$ cat config.mk
export PLATFORM = ihp-sg13g2
export DESIGN_NAME = uart_tx
export DESIGN_NICKNAME = d
export VERILOG_FILES = /design/src/rtl/uart_tx.sv
export SDC_FILE = /design/constraint.sdc
export NUM_CORES = 1
export LEC_CHECK = 0
export BUFFER_PORTS_ARGS = -buffer_cell sg13g2_buf_4
export CORE_UTILIZATION = 55
export DETAILED_ROUTE_END_ITERATION = 7
export HOLD_SLACK_MARGIN = 0.06
export PLACE_DENSITY_LB_ADDON = 0.1
export SLEW_MARGIN = 20
export SYNTH_ARGS = -nofsm -noshare
export SYNTH_HDL_FRONTEND = slang
export SYNTH_SLANG_ARGS = --single-unit
export TNS_END_PERCENT = 20
$ cat constraint.sdc
create_clock -name i_clk -period 1.8 [get_ports i_clk]
set_clock_uncertainty 0.15 [all_clocks]
set_input_delay 0.09 -clock i_clk [delete_from_list [all_inputs] [get_ports i_clk]]
set_output_delay 0.09 -clock i_clk [all_outputs]
set_load 0.005 [all_outputs]
$ cat src/rtl/uart_tx.sv
// uart_tx: 8-bit serial transmitter with a valid/ready byte input and configurable parity and stop bits.
module uart_tx #(
  parameter int F = 50000000,
  parameter int BAUD = 115200,
  parameter int PARITY = 0,
  parameter int STOP_BITS = 1
) (
  input  logic       i_clk,
  input  logic       i_rst,
  output logic       o_busy,
  input  logic [7:0] i_data,
  input  logic       i_valid,
  output logic       o_ready,
  output logic       o_tx
);
  localparam int MOD = (F + BAUD / 2) / BAUD;
  localparam int CW = $clog2(MOD);
  if (MOD < 2 || PARITY < 0 || PARITY > 2 || STOP_BITS < 1 || STOP_BITS > 2) begin : g_bad
    $error("uart_tx: illegal parameters");
  end
  typedef enum logic [2:0] {IDLE, START, DATA, PAR, STOP} state_t;
  state_t state, nstate;
  logic [CW-1:0] cnt;
  logic [2:0] idx, idx_n;
  logic [7:0] sh;
  logic par, stop_cnt, tick, last, acc, tx_d;
  assign tick = cnt == CW'(MOD - 1);
  assign last = STOP_BITS == 1 || stop_cnt;
  assign o_ready = !i_rst && (state == IDLE || (state == STOP && tick && last));
  assign acc = i_valid && o_ready;
  assign o_busy = state != IDLE;
  always_ff @(posedge i_clk)
    if (i_rst) begin
      state <= IDLE;
      o_tx <= 1'b1;
      cnt <= '0;
      idx <= '0;
      stop_cnt <= 1'b0;
    end else begin
      state <= nstate;
      o_tx <= tx_d;
      cnt <= acc || tick ? '0 : cnt + 1'b1;
      idx <= acc ? '0 : idx_n;
      stop_cnt <= acc ? 1'b0 : stop_cnt ^ (state == STOP && tick);
    end
  // Byte and its parity are captured once at accept, so later input changes cannot disturb the frame.
  always_ff @(posedge i_clk)
    if (acc) begin
      sh <= i_data;
      par <= ^i_data ^ (PARITY == 1);
    end
  always_comb begin
    nstate = state;
    case (state)
      IDLE:    nstate = acc ? START : IDLE;
      START:   nstate = tick ? DATA : START;
      DATA:    nstate = tick && idx == 3'd7 ? (PARITY != 0 ? PAR : STOP) : DATA;
      PAR:     nstate = tick ? STOP : PAR;
      STOP:    nstate = tick && last ? (acc ? START : IDLE) : STOP;
      default: nstate = IDLE;
    endcase
  end
  // The line value is computed from the next state so o_tx can be a plain register.
  always_comb begin
    idx_n = state == DATA && tick ? 3'(idx + 3'd1) : idx;
    tx_d = nstate == START ? 1'b0 : nstate == DATA ? sh[idx_n] : nstate == PAR ? par : 1'b1;
  end
endmodule

# Yosys cells after proc, flatten, opt, wreduce, memory -nomap -nowiden
# Index checks and enable logic that the tools add are counted.
# W data, S select, Z words.
dict set report op_classes {
  add_sub_neg 2
  magnitude_cmp 1
  eq_ne 9
  mux 12
  n_reduce_logical 13
}
# op count
set op_table {}
lappend op_table {{$pmux W3 S5} 1}
lappend op_table {{$eq A3 B2 Y1 const B} 4}
lappend op_table {{$mux W3} 4}
lappend op_table {{$add A9 B1 Y9 const B} 1}
lappend op_table {{$eq A9 B9 Y1 const B} 1}
lappend op_table {{$reduce_xor A8 Y1} 1}
lappend op_table {{$eq A3 B1 Y1 const B} 2}
lappend op_table {{$eq A3 B3 Y1 const B} 2}
lappend op_table {{$logic_and A1 B1 Y1} 5}
lappend op_table {{$mux W1} 5}
lappend op_table {{$lt A3 B4 Y1 const B} 1}
lappend op_table {{$reduce_or A2 Y1} 2}
lappend op_table {{$add A3 B1 Y3 const B} 1}
lappend op_table {{$bmux W1 S3} 1}
lappend op_table {{$logic_not A3 Y1} 1}
lappend op_table {{$reduce_bool A3 Y1} 1}
lappend op_table {{$logic_or A1 B1 Y1} 2}
lappend op_table {{$mux W2} 1}
lappend op_table {{$logic_not A1 Y1} 1}
dict set report word_totals {
  register_bits 25
  input_bits 11
  out_inout_bits 3
  wordCells 43
}

# Longest topological paths before layout
# Gate-level depths: netlist of run 1.
dict set report logic_depth {
  word_depth 12
  depth_mapped 7
  depth_no_buf 6
}

# Worst setup path before layout of run 1
# No wires, ideal clock.
dict set report synth_path {
  path_kind {register -> register}
  start {reg cnt[1]}
  end {reg o_tx}
  setup_ns 0.116
  t_arrival_ns 1.002
  t_required_ns 1.534
  setup_slack_ns 0.532
  path_stages_with_launch 8
  n_path_buf 1
  period_less_slack_ns 1.268
  path_cell_list {dfrbpq_1 > nand2b_2 > or4_1 > buf_4 > nor4_2 > nor3_1 > a221oi_1 > or2_1}
}
dict set report synth_between {
  elab_chain_cells 12
  elab_cells_between_ends 22
  cone_classes {eq/ne (4); mux (12); reduce/logical (6)}
}
# item line_no
set synth_lines {}
lappend synth_lines {{from (decl)} 23} ;# logic [CW-1:0] cnt;
lappend synth_lines {{from (signal assigned)} 42} ;# cnt <= acc || tick ? '0 : cnt + 1'b1;
lappend synth_lines {{$eq A9 B9 Y1 *} 27} ;# assign tick = cnt == CW'(MOD - 1);
lappend synth_lines {{$logic_and A1 B1 Y1} -}
lappend synth_lines {{$logic_or A1 B1 Y1} 29} ;# assign o_ready = !i_rst && (state == IDLE || (state == STOP && tick && last));
lappend synth_lines {{$logic_and A1 B1 Y1} 29}
lappend synth_lines {{$logic_and A1 B1 Y1} 30} ;# assign acc = i_valid && o_ready;
lappend synth_lines {{$mux W1} {55, 59}}
lappend synth_lines {{$mux W3} 59} ;# STOP: nstate = tick && last ? (acc ? START : IDLE) : STOP;
lappend synth_lines {{$pmux W3 S5} 54} ;# case (state)
lappend synth_lines {{$eq A3 B2 Y1} 66} ;# tx_d = nstate == START ? 1'b0 : nstate == DATA ? sh[idx_n] : nstate == PAR ? par : 1'b1;
lappend synth_lines {{$mux W1 (2 in a row)} 66}
lappend synth_lines {{$mux W1 *} 66}
lappend synth_lines {{to (signal assigned)} 41} ;# o_tx <= tx_d;
lappend synth_lines {{to (decl)} 14} ;# output logic o_tx
# Mark *: on every way between the ends. The rest lies on a longest branch, timed or not. The select of a mux whose other input is x is not followed.
# A chain may end at the register's enable or synchronous reset.

# Worst setup path after layout of run 1
dict set report layout_path {
  start {reg cnt[5]}
  end {out o_ready}
}
dict set report layout_between {
  elab_chain_cells 4
}
# item line_no
set layout_lines {}
lappend layout_lines {{$eq A9 B9 Y1} 27}
lappend layout_lines {{$logic_and A1 B1 Y1} -}
lappend layout_lines {{$logic_or A1 B1 Y1} 29}
lappend layout_lines {{$logic_and A1 B1 Y1} 29}
lappend layout_lines {{to (decl)} 13} ;# output logic o_ready,
# No other way between the ends.

==> results.yml, run 1 <==
sta:
  max-slew-margin-rel_pct: 90.4
  max_freq_ghz: 0.659
  setup_tns_ps: 0
  finalSetupViolations: 0
  final_max_slew_viol_count: 0
  fin_crit_ps: 1520
  fin_crit_sh_pct: 84.4
  drv_fanout: 0
  report.final.hold_viol_count: 0
  rsz0062_at_grt: "no"
  worst_pin_slew_ps: 242
layout:
  n_fill_cell: 186
  final_nets: 226
  mostFrequentLayoutCells: "25 x dfrbpq_1, 25 x tiehi, 20 x nor2_1, 13 x xnor2_1, 13 x buf_4"
  stdcell_count: 216
  final_util_pct: 73.1
  area_growth_pct: 22.2
  diodes: 0
  drive_gt1_share_pct: 12.5
  post-route-cell-area_um2: 3230
global_routing:
  grt_pass1_vias: 1223
  grt_pass1_wl_um: 6900
  grt.total_usage_pct: 5.74
  grt_max_degree: 9
  grt.overflow.total: 0
  antenna_found_initial: 0
worst_setup_path:
  worstSetupPathDepth: 8
  cp_num_buf_inv: 3
  reg2reg_slack_ps: 340
  critical-path-slowest-cell: "dfrbpq_1"
  worstSetupPathType: "reg2out"
  cpPeakStageDelay_ps: 230
  path_delay_family: "simple AND/OR/NAND/NOR gates"
  cp_common_cell: "nor2_1"
  start_kind: "flop"
  path_max_fanout: 5
  cp.arrival_ps: 1280
  end_kind: "output pin"
  cp.required_ps: 1560
  crit_chain: "nor2b_1 -> nand4_1 -> buf_2 -> buf_1 -> nor2_1 -> nor2_1 -> nor2_1 -> buf_4"
  reg2reg_depth: 7
place:
  gp_congestion: 0.480
  dp.cells: 194
  placed_area_um2: 2970
  io_buffers: 13
  dpl.hpwl_um: 3340
logic_synthesis:
  synth.top_cell.area_share_pct: 46.4
  avgSynthCellArea_um2: 16.8
  yosysUniqueCellTypes: 33
  syn_inst: 157
  ys_warn_count: 1
  netlist_top_cells_area: "dfrbpq_1 46%, xnor2_1 7.1%, mux2_1 6.9%"
  synth_top_area_cell: "dfrbpq_1"
  netlist_area_um2: 2640
  ys_seq_area_share_pct: 46.4
  ys_ff_latch: 25
clocking:
  cts.sinks: 25
  cts_max_level: 2
  clock_latency_ps: 200
  cts_buffer_depth: 2
  root_buffer: "buf_2"
  cts_buffers: 5
  cts_tree: "built"
  clkTransAtPathRegs_ps: 70
route:
  post_drt_wl_per_cell_um: 19.5
  vias_per_cell: 5.69
  remaining_drc_errors: 0
  ant_nets: 0
  first_iter_violations: 137
  wl_metal3_um: 1690
  routed_wl_um: 4210
  first_pass_iters: 5
  route.metal4.wl_um: 147
  routedLengthmetal2_um: 2380
  via_count: 1230
pwr:
  power.density_nw_per_um2: 358
  power.internal_uw: 959
  p_clk_share_pct: 14.9
  netSwitchingPower_uw: 197
  seqPwrFrac_pct: 72.2
  totalPowerFinal_mw: 1.16
  p_leak_nw: 95.0
  swShare_pct: 17.1
  power_frac_comb_pct: 12.9
  max-vdd-ir-drop_mv: 2.25
floorplanning:
  die_area_um2: 10900
  tapCellCount: 0
  die_w_um: 104
  start_util_pct: 59.9
  core_um2: 4410
  fp-row-count: 17
  fp.dieH_um: 104
  io_pins: 14
outcome:
  status: "finished, final reports clean"
hold_path:
  min_path_type: "reg2reg"
  min_path_cells: 1
run:
  drv_cap: 0
synth_stat cells:
library cell	count
a21oi_1	7
buf_2	1
and4_1	2
buf_1	1
xnor2_1	13
nand2b_1	8
or4_1	1
xor2_1	3
a22oi_1	1
or3_1	1
buf_4	2
or2_1	2
nand3b_1	1
nand3_1	5
tiehi	1
and2_1	1
nor3_1	7
nand4_1	3
nor2_1	20
and3_1	1
nor2b_1	5
nor4_1	2
mux2_1	10
nand2_1	12
o21ai_1	5
a221oi_1	1
inv_1	7
or2_2	2
a21oi_2	1
nor4_2	3
dfrbpq_1	25
buf_8	1
nand2b_2	2
registers in the layout, summed over array words and instances, names as in the netlist:
register / count
o_tx: 1
idx: 3
cnt: 9
par: 1
sh: 8
state: 3
layout make-up:
class	count	area (µm²)	share of cell area (%)
clock buffer	5	45.4	1.41
timing repair buffer	32	419	13.0
inverter	7	38.1	1.18
tie	25	181	5.62
sequential	25	1220	38.0
clock inverter	3	16.3	0.506
multi-input combinational	119	1300	40.3
path summary, 6_finish.rpt:
path,startpoint,endpoint
worst max register to register,cnt[8],cnt[8]
worst min register to register,cnt[0],cnt[0]
worst min-delay path,cnt[0],cnt[0]
worst max-delay path,cnt[5],o_ready
repair_timing:
item                       in CTS  in global routing
hold endpoints to repair       13                  0
setup buffers                   0                  4
resized for setup               0                  0
hold buffers                   10                  0
setup endpoints to repair       0                  1
cell families (layout without fill, tap and decap cells):
group / count (synthesis) / count (layout) / synth area share, %
AND/OR/NAND/NOR: 78 / 78 / 28.0
other: 1 / 25 / 0.275
multiplexers: 10 / 10 / 6.87
flip-flops: 25 / 25 / 46.4
XOR/XNOR: 16 / 16 / 8.80
buffers and inverters: 12 / 47 / 4.06
AO/OA/AOI/OAI: 15 / 15 / 5.63
power by group through the flow:
stage | clock (mW) | sequential [mW] | combinational, mW
2_1_floorplan | 0 | 0.843 | 0.0895
3_3_place_gp | 0 | 0.848 | 0.127
3_5_place_dp | 0 | 0.850 | 0.133
4_1_cts | 0.183 | 0.835 | 0.147
5_1_grt | 0.204 | 0.836 | 0.162
6_report | 0.173 | 0.835 | 0.149
worst reg2reg max path, stage delays in order (launching register included):
cell	delay (ps)
dfrbpq_1	210
nor2b_1	150
and4_1	270
a21oi_2	130
nand2b_1	110
nand2b_2	130
buf_1	140
nor2_1	60
layer usage:
metal,vias to the layer above,share of wire [%],global-route usage [%]
Metal1,642,-,-
Metal2,553,56,15.2
Metal3,35,40,8.65
Metal4,0,3.5,0
Metal5,-,0,0
stage by stage:
| step | setup WS [ps] | hold WS, ps |
|---|---|---|
| floorplan | 532 | -7.28 |
| global placement | 270 | 86.5 |
| detailed placement | 246 | 85.5 |
| CTS | 107 | 171 |
| global route | 152 | 194 |
| finish | 282 | 165 |
No activity file was read; power rests on OpenSTA's default activity.
==> inputs of run 2 (changes only) <==
==> constraint.sdc (replaced) <==
create_clock -name i_clk -period 1.6 [get_ports i_clk]
set_clock_uncertainty 0.15 [all_clocks]
set_input_delay 0.08 -clock i_clk [delete_from_list [all_inputs] [get_ports i_clk]]
set_output_delay 0.08 -clock i_clk [all_outputs]
set_load 0.005 [all_outputs]
==> run 2 against run 1 <==
  * Die area unchanged
  * Register-to-register slack lost 230 ps
  * Utilization is 0.25 points higher
  * Via count decreased by 4.1%
  * Hold slack worse by 1.1 ps
  * Sequential share of layout area barely moved
  * Design area increased by 0.34%
  * Critical path depth grew 1
==> results.yml, run 2 (synthesis results as in run 1) <==
outcome:
  status: "finished, final reports clean"
worst_setup_path:
  reg2reg_depth: 7
  r2r_start: "cnt[5]"
  cp.required_ps: 1560
  reg2reg_slack_ps: 110
  cp.arrival_ps: 1460
  start_kind: "input pin"
  crit_chain: "dlygate4sd3_1 -> buf_4 -> or3_1 -> nor4_1 -> a21oi_2 -> nand2b_1 -> nand2b_2 -> buf_1 -> nor2_1"
  worstSetupPathType: "in2reg"
  cp_num_buf_inv: 3
  cpPeakStageDelay_ps: 360
  path_delay_family: "simple AND/OR/NAND/NOR gates"
  path_max_fanout: 6
  r2r-end: "cnt[8]"
  end_kind: "flop"
  critical-path-slowest-cell: "dlygate4sd3_1"
clocking:
  cts_max_level: 2
  cts_tree: "built"
  clkTransAtPathRegs_ps: 80
  cts_buffers: 5
  cts.sinks: 25
  clock_latency_ps: 210
  root_buffer: "buf_2"
  cts_buffer_depth: 2
route:
  vias_per_cell: 5.48
  first_pass_iters: 4
  remaining_drc_errors: 0
  first_iter_violations: 130
  ant_nets: 0
  routed_wl_um: 4290
  via_count: 1179
  post_drt_wl_per_cell_um: 19.9
sta:
  finalSetupViolations: 0
  fin_crit_ps: 1500
  max-slew-margin-rel_pct: 90.6
  worst_pin_slew_ps: 234
  fin_crit_sh_pct: 93.8
  rsz0062_at_grt: "no"
  final_max_slew_viol_count: 0
  setup_tns_ps: 0
  max_freq_ghz: 0.666
  report.final.hold_viol_count: 0
  drv_fanout: 0
pwr:
  swShare_pct: 18.2
  max-vdd-ir-drop_mv: 4.55
  power.internal_mw: 1.08
  power_frac_comb_pct: 12.7
  p_clk_share_pct: 16.0
  p_leak_nw: 91.0
  power.density_nw_per_um2: 407
  seqPwrFrac_pct: 71.3
  netSwitchingPower_uw: 239
global_routing:
  grt.overflow.total: 0
  grtUsagemetal4_pct: 0
  metal3_usage_pct: 8.95
  grt.total_usage_pct: 5.93
  antenna_found_initial: 0
  grt_max_degree: 9
  grt_pass1_vias: 1212
  grt_busiest_layer: "Metal2"
  grt_util_metal2_pct: 15.6
  grt_pass1_wl_um: 7060
layout:
  final_nets: 225
  drive_gt1_share_pct: 15.3
  n_fill_cell: 204
  top_register: "cnt"
  mostFrequentLayoutCells: "25 x tiehi, 23 x dfrbpq_1, 18 x nor2_1, 13 x xnor2_1, 13 x buf_4"
  reg_top3: "cnt (9), sh (8)"
  layout.cells.most_common: "tiehi"
  largest_reg_flops: 9
  multiInputGateArea_um2: 1320
  final_util_pct: 73.4
  seq_area_um2: 1230
  area_growth_pct: 22.6
  diodes: 0
floorplanning:
  tapCellCount: 0
  fp.dieH_um: 104
  io_pins: 14
  die_area_um2: 10900
  die_w_um: 104
  fp-row-count: 17
  start_util_pct: 59.9
  core_um2: 4410
hold_path:
  min_path_cells: 2
  min-delay-start: "par"
  holdPathEnd: "par"
  min_path_type: "reg2reg"
place:
  gp_congestion: 0.487
  dpl.hpwl_um: 3100
  io_buffers: 13
run:
  drv_cap: 0
[run 2: changes by cell type in the layout (fill, tap and decap cells not counted), sizes merged]
cell	before	now
buf	27	26
[run 2: through the flow]
stage	hold slack (ps)	std cells	setup slack, ps	area, µm²	total power, mW
2_1_floorplan	-17.3	181	332	2810	1.05
3_3_place_gp	69.6	195	121	2980	1.10
3_5_place_dp	77.2	195	102	2980	1.10
4_1_cts	158	213	27.5	3200	1.32
5_1_grt	193	215	5.14	3240	1.37
6_report	164	215	99.1	3240	1.32
[run 2: how the worst max path moves through the flow]
stage	from	slack (ps)	cells past startpoint	endpoint
floorplan	cnt[1]	330	7	o_tx
global placement	cnt[5]	120	7	cnt[5]
detailed placement	cnt[5]	100	7	cnt[4]
CTS	cnt[5]	30	8	o_ready
global route	cnt[5]	5	7	cnt[8]
finish	i_rst	100	9	cnt[8]
[run 2: area by class of cell]
cell class / instances / share of cell area (%)
Inverter: 7 / 1.18
Tie cell: 25 / 5.61
Clock buffer: 5 / 1.40
Multi-Input combinational cell: 119 / 40.6
Clock inverter: 3 / 0.504
Sequential cell: 25 / 37.9
Timing Repair Buffer: 31 / 12.7
[run 2: power by group through the flow]
stage | Clock, mW | Sequential (mW) | Combinational [mW]
6_report | 0.211 | 0.939 | 0.167
5_1_grt | 0.243 | 0.941 | 0.184
4_1_cts | 0.214 | 0.939 | 0.163
3_5_place_dp | 0 | 0.957 | 0.146
3_3_place_gp | 0 | 0.955 | 0.143
2_1_floorplan | 0 | 0.948 | 0.101
[run 2: worst reg2reg max path, stage by stage, from the launching register on]
cell      delay (ps)
dfrbpq_2         220
nor2b_2          120
and4_1           270
a21oi_2          150
nand2b_1         140
nand2b_2         150
buf_1            130
nor2_1            60
[run 2: metal layers]
layer   routed length [µm]  share of wire (%)  vias to the layer above
Metal4                  70                1.6                        0
Metal1                   -                  -                      636
Metal5                   0                  0                        -
Metal3                1750                 41                       17
Metal2                2460                 57                      526
[run 2: what timing repair did]
| action | in CTS | in global routing |
|---|---|---|
| hold endpoints to repair | 14 | 0 |
| setup buffers | 0 | 2 |
| gates resized for setup | 0 | 7 |
| endpoints found under the setup margin | 0 | 6 |
| hold buffers | 10 | 0 |
==> inputs of run 3 (changes only) <==
--- a/config.mk
+++ b/config.mk
@@ -10,6 +10,7 @@
 export DETAILED_ROUTE_END_ITERATION = 7
 export HOLD_SLACK_MARGIN = 0.06
 export PLACE_DENSITY_LB_ADDON = 0.1
+export REMOVE_ABC_BUFFERS = 1
 export SLEW_MARGIN = 20
 export SYNTH_ARGS = -nofsm -noshare
 export SYNTH_HDL_FRONTEND = slang
==> run 3 against run 2 <==
  * Utilization down 0.74 points
  * Cell count down 0.93%
  * Total power down 1.6%
  * Non-clock buffer count down 2
  * Via count up 2.1%
  * Setup slack better by 26 ps
  * Maximum frequency up 1.8%
  * Die area unchanged
  * Register-to-register slack better by 60 ps
  * Global-route usage up 0.15 points
  * Clock power down 9%
  * Largest power group unchanged
==> results.yml, run 3 (synthesis results as in run 1) <==
clocking:
  cts_buffers: 5
  clkTransAtPathRegs_ps: 60
  cts.sinks: 25
  cts_max_level: 2
  root_buffer: "buf_2"
  clock_latency_ps: 200
  cts_buffer_depth: 2
  cts_tree: "built"
  cts_setup_buffers: 0
worst_setup_path:
  worstSetupPathType: "in2reg"
  r2r_start: "cnt[1]"
  r2r-end: "o_tx"
  end_kind: "flop"
  path_max_fanout: 8
  reg2reg_depth: 6
  cp.arrival_ps: 1410
  start_kind: "input pin"
  reg2reg_slack_ps: 170
  cp.required_ps: 1530
global_routing:
  antenna_found_initial: 0
  grt.total_usage_pct: 6.09
  grt_pass1_wl_um: 7280
  grt.overflow.total: 0
  grt_pass1_vias: 1224
  grt_max_degree: 9
sta:
  setup_tns_ps: 0
  report.final.hold_viol_count: 0
  final_max_slew_viol_count: 0
  fin_crit_ps: 1470
  max_freq_ghz: 0.678
  rsz0062_at_grt: "no"
  finalSetupViolations: 0
  fin_crit_sh_pct: 92.2
  worst_pin_slew_ps: 230
  max-slew-margin-rel_pct: 90.8
  drv_fanout: 0
  hold_slack_ps: 141
  setup_slack_ps: 125
route:
  first_pass_iters: 4
  routed_wl_um: 4310
  remaining_drc_errors: 0
  routedLengthmetal2_um: 2290
  ant_nets: 0
  first_iter_violations: 81
  wl_metal3_um: 1750
  vias_per_cell: 5.65
  via_count: 1204
  route.metal4.wl_um: 273
  post_drt_wl_per_cell_um: 20.2
pwr:
  p_leak_nw: 94.3
  max-vdd-ir-drop_mv: 4.19
  totalPowerFinal_mw: 1.30
  power.density_nw_per_um2: 404
layout:
  multiInputGateArea_um2: 1310
  n_fill_cell: 201
  largest_reg_flops: 9
  post-route-cell-area_um2: 3200
  stdcell_count: 213
  diodes: 0
  mostFrequentLayoutCells: "25 x dfrbpq_1, 25 x tiehi, 20 x nor2_1, 13 x xnor2_1, 13 x buf_4"
  area_growth_pct: 21.4
  drive_gt1_share_pct: 14.1
  top_register: "cnt"
  final_nets: 223
  reg_top3: "cnt (9), sh (8)"
  seq_area_um2: 1220
  final_util_pct: 72.6
floorplanning:
  io_pins: 14
  core_um2: 4410
  die_area_um2: 10900
  die_w_um: 104
  tapCellCount: 0
  fp-row-count: 17
  start_util_pct: 59.9
  fp.dieH_um: 104
outcome:
  status: "finished, final reports clean"
hold_path:
  holdPathEnd: "state[0]"
  min-delay-start: "i_valid"
  min_path_cells: 5
  min_path_type: "in2reg"
place:
  io_buffers: 13
  gp_congestion: 0.511
  dp.cells: 196
  placed_area_um2: 2990
  dp_slack_ps: 112
  dpl.hpwl_um: 3320
run:
  drv_cap: 0
-- run 3: per-layer routing --
| layer | vias up | GRT usage, % | part of all wire (%) |
|---|---|---|---|
| Metal3 | 45 | 8.91 | 41 |
| Metal4 | 0 | 0.448 | 6.3 |
| Metal5 | - | 0 | 0 |
| Metal2 | 524 | 16.0 | 53 |
| Metal1 | 635 | - | - |
-- run 3: where the power goes --
part / internal (mW) / switching [mW] / total, mW
combinational: 0.0968 / 0.0677 / 0.165
sequential: 0.914 / 0.0259 / 0.939
clock: 0.0684 / 0.123 / 0.192
total: 1.08 / 0.217 / 1.30
-- run 3: layout make-up --
class / instances / area share [%]
Multi-Input combinational cell: 119 / 40.8
Sequential cell: 25 / 38.2
Clock buffer: 5 / 1.42
Clock inverter: 3 / 0.510
Inverter: 7 / 1.19
Tie cell: 25 / 5.66
Timing Repair Buffer: 29 / 12.2
-- run 3: worst max path at each step --
| stage | startpoint | endpoint | slack [ps] | depth (start not counted) |
|---|---|---|---|---|
| finish | i_rst | cnt[7] | 130 | 9 |
| global route | cnt[5] | o_ready | 40 | 7 |
| CTS | cnt[5] | cnt[7] | 90 | 7 |
| detailed placement | cnt[5] | cnt[7] | 110 | 7 |
| global placement | cnt[5] | cnt[4] | 170 | 7 |
| floorplan | cnt[5] | o_tx | 150 | 6 |
-- run 3: critical path: stages --
cell and delay [ps]:
dlygate4sd3_1 360, buf_4 80, or3_1 150, nor4_1 170, a21oi_2 190, nand2b_2 90
nand2b_2 100, buf_2 120, nor2_1 60
-- run 3: what timing repair did --
item                       in CTS  in global routing
hold buffers                    9                  0
hold endpoints to repair       12                  0
resized for setup               0                  3
setup endpoints to repair       0                  9
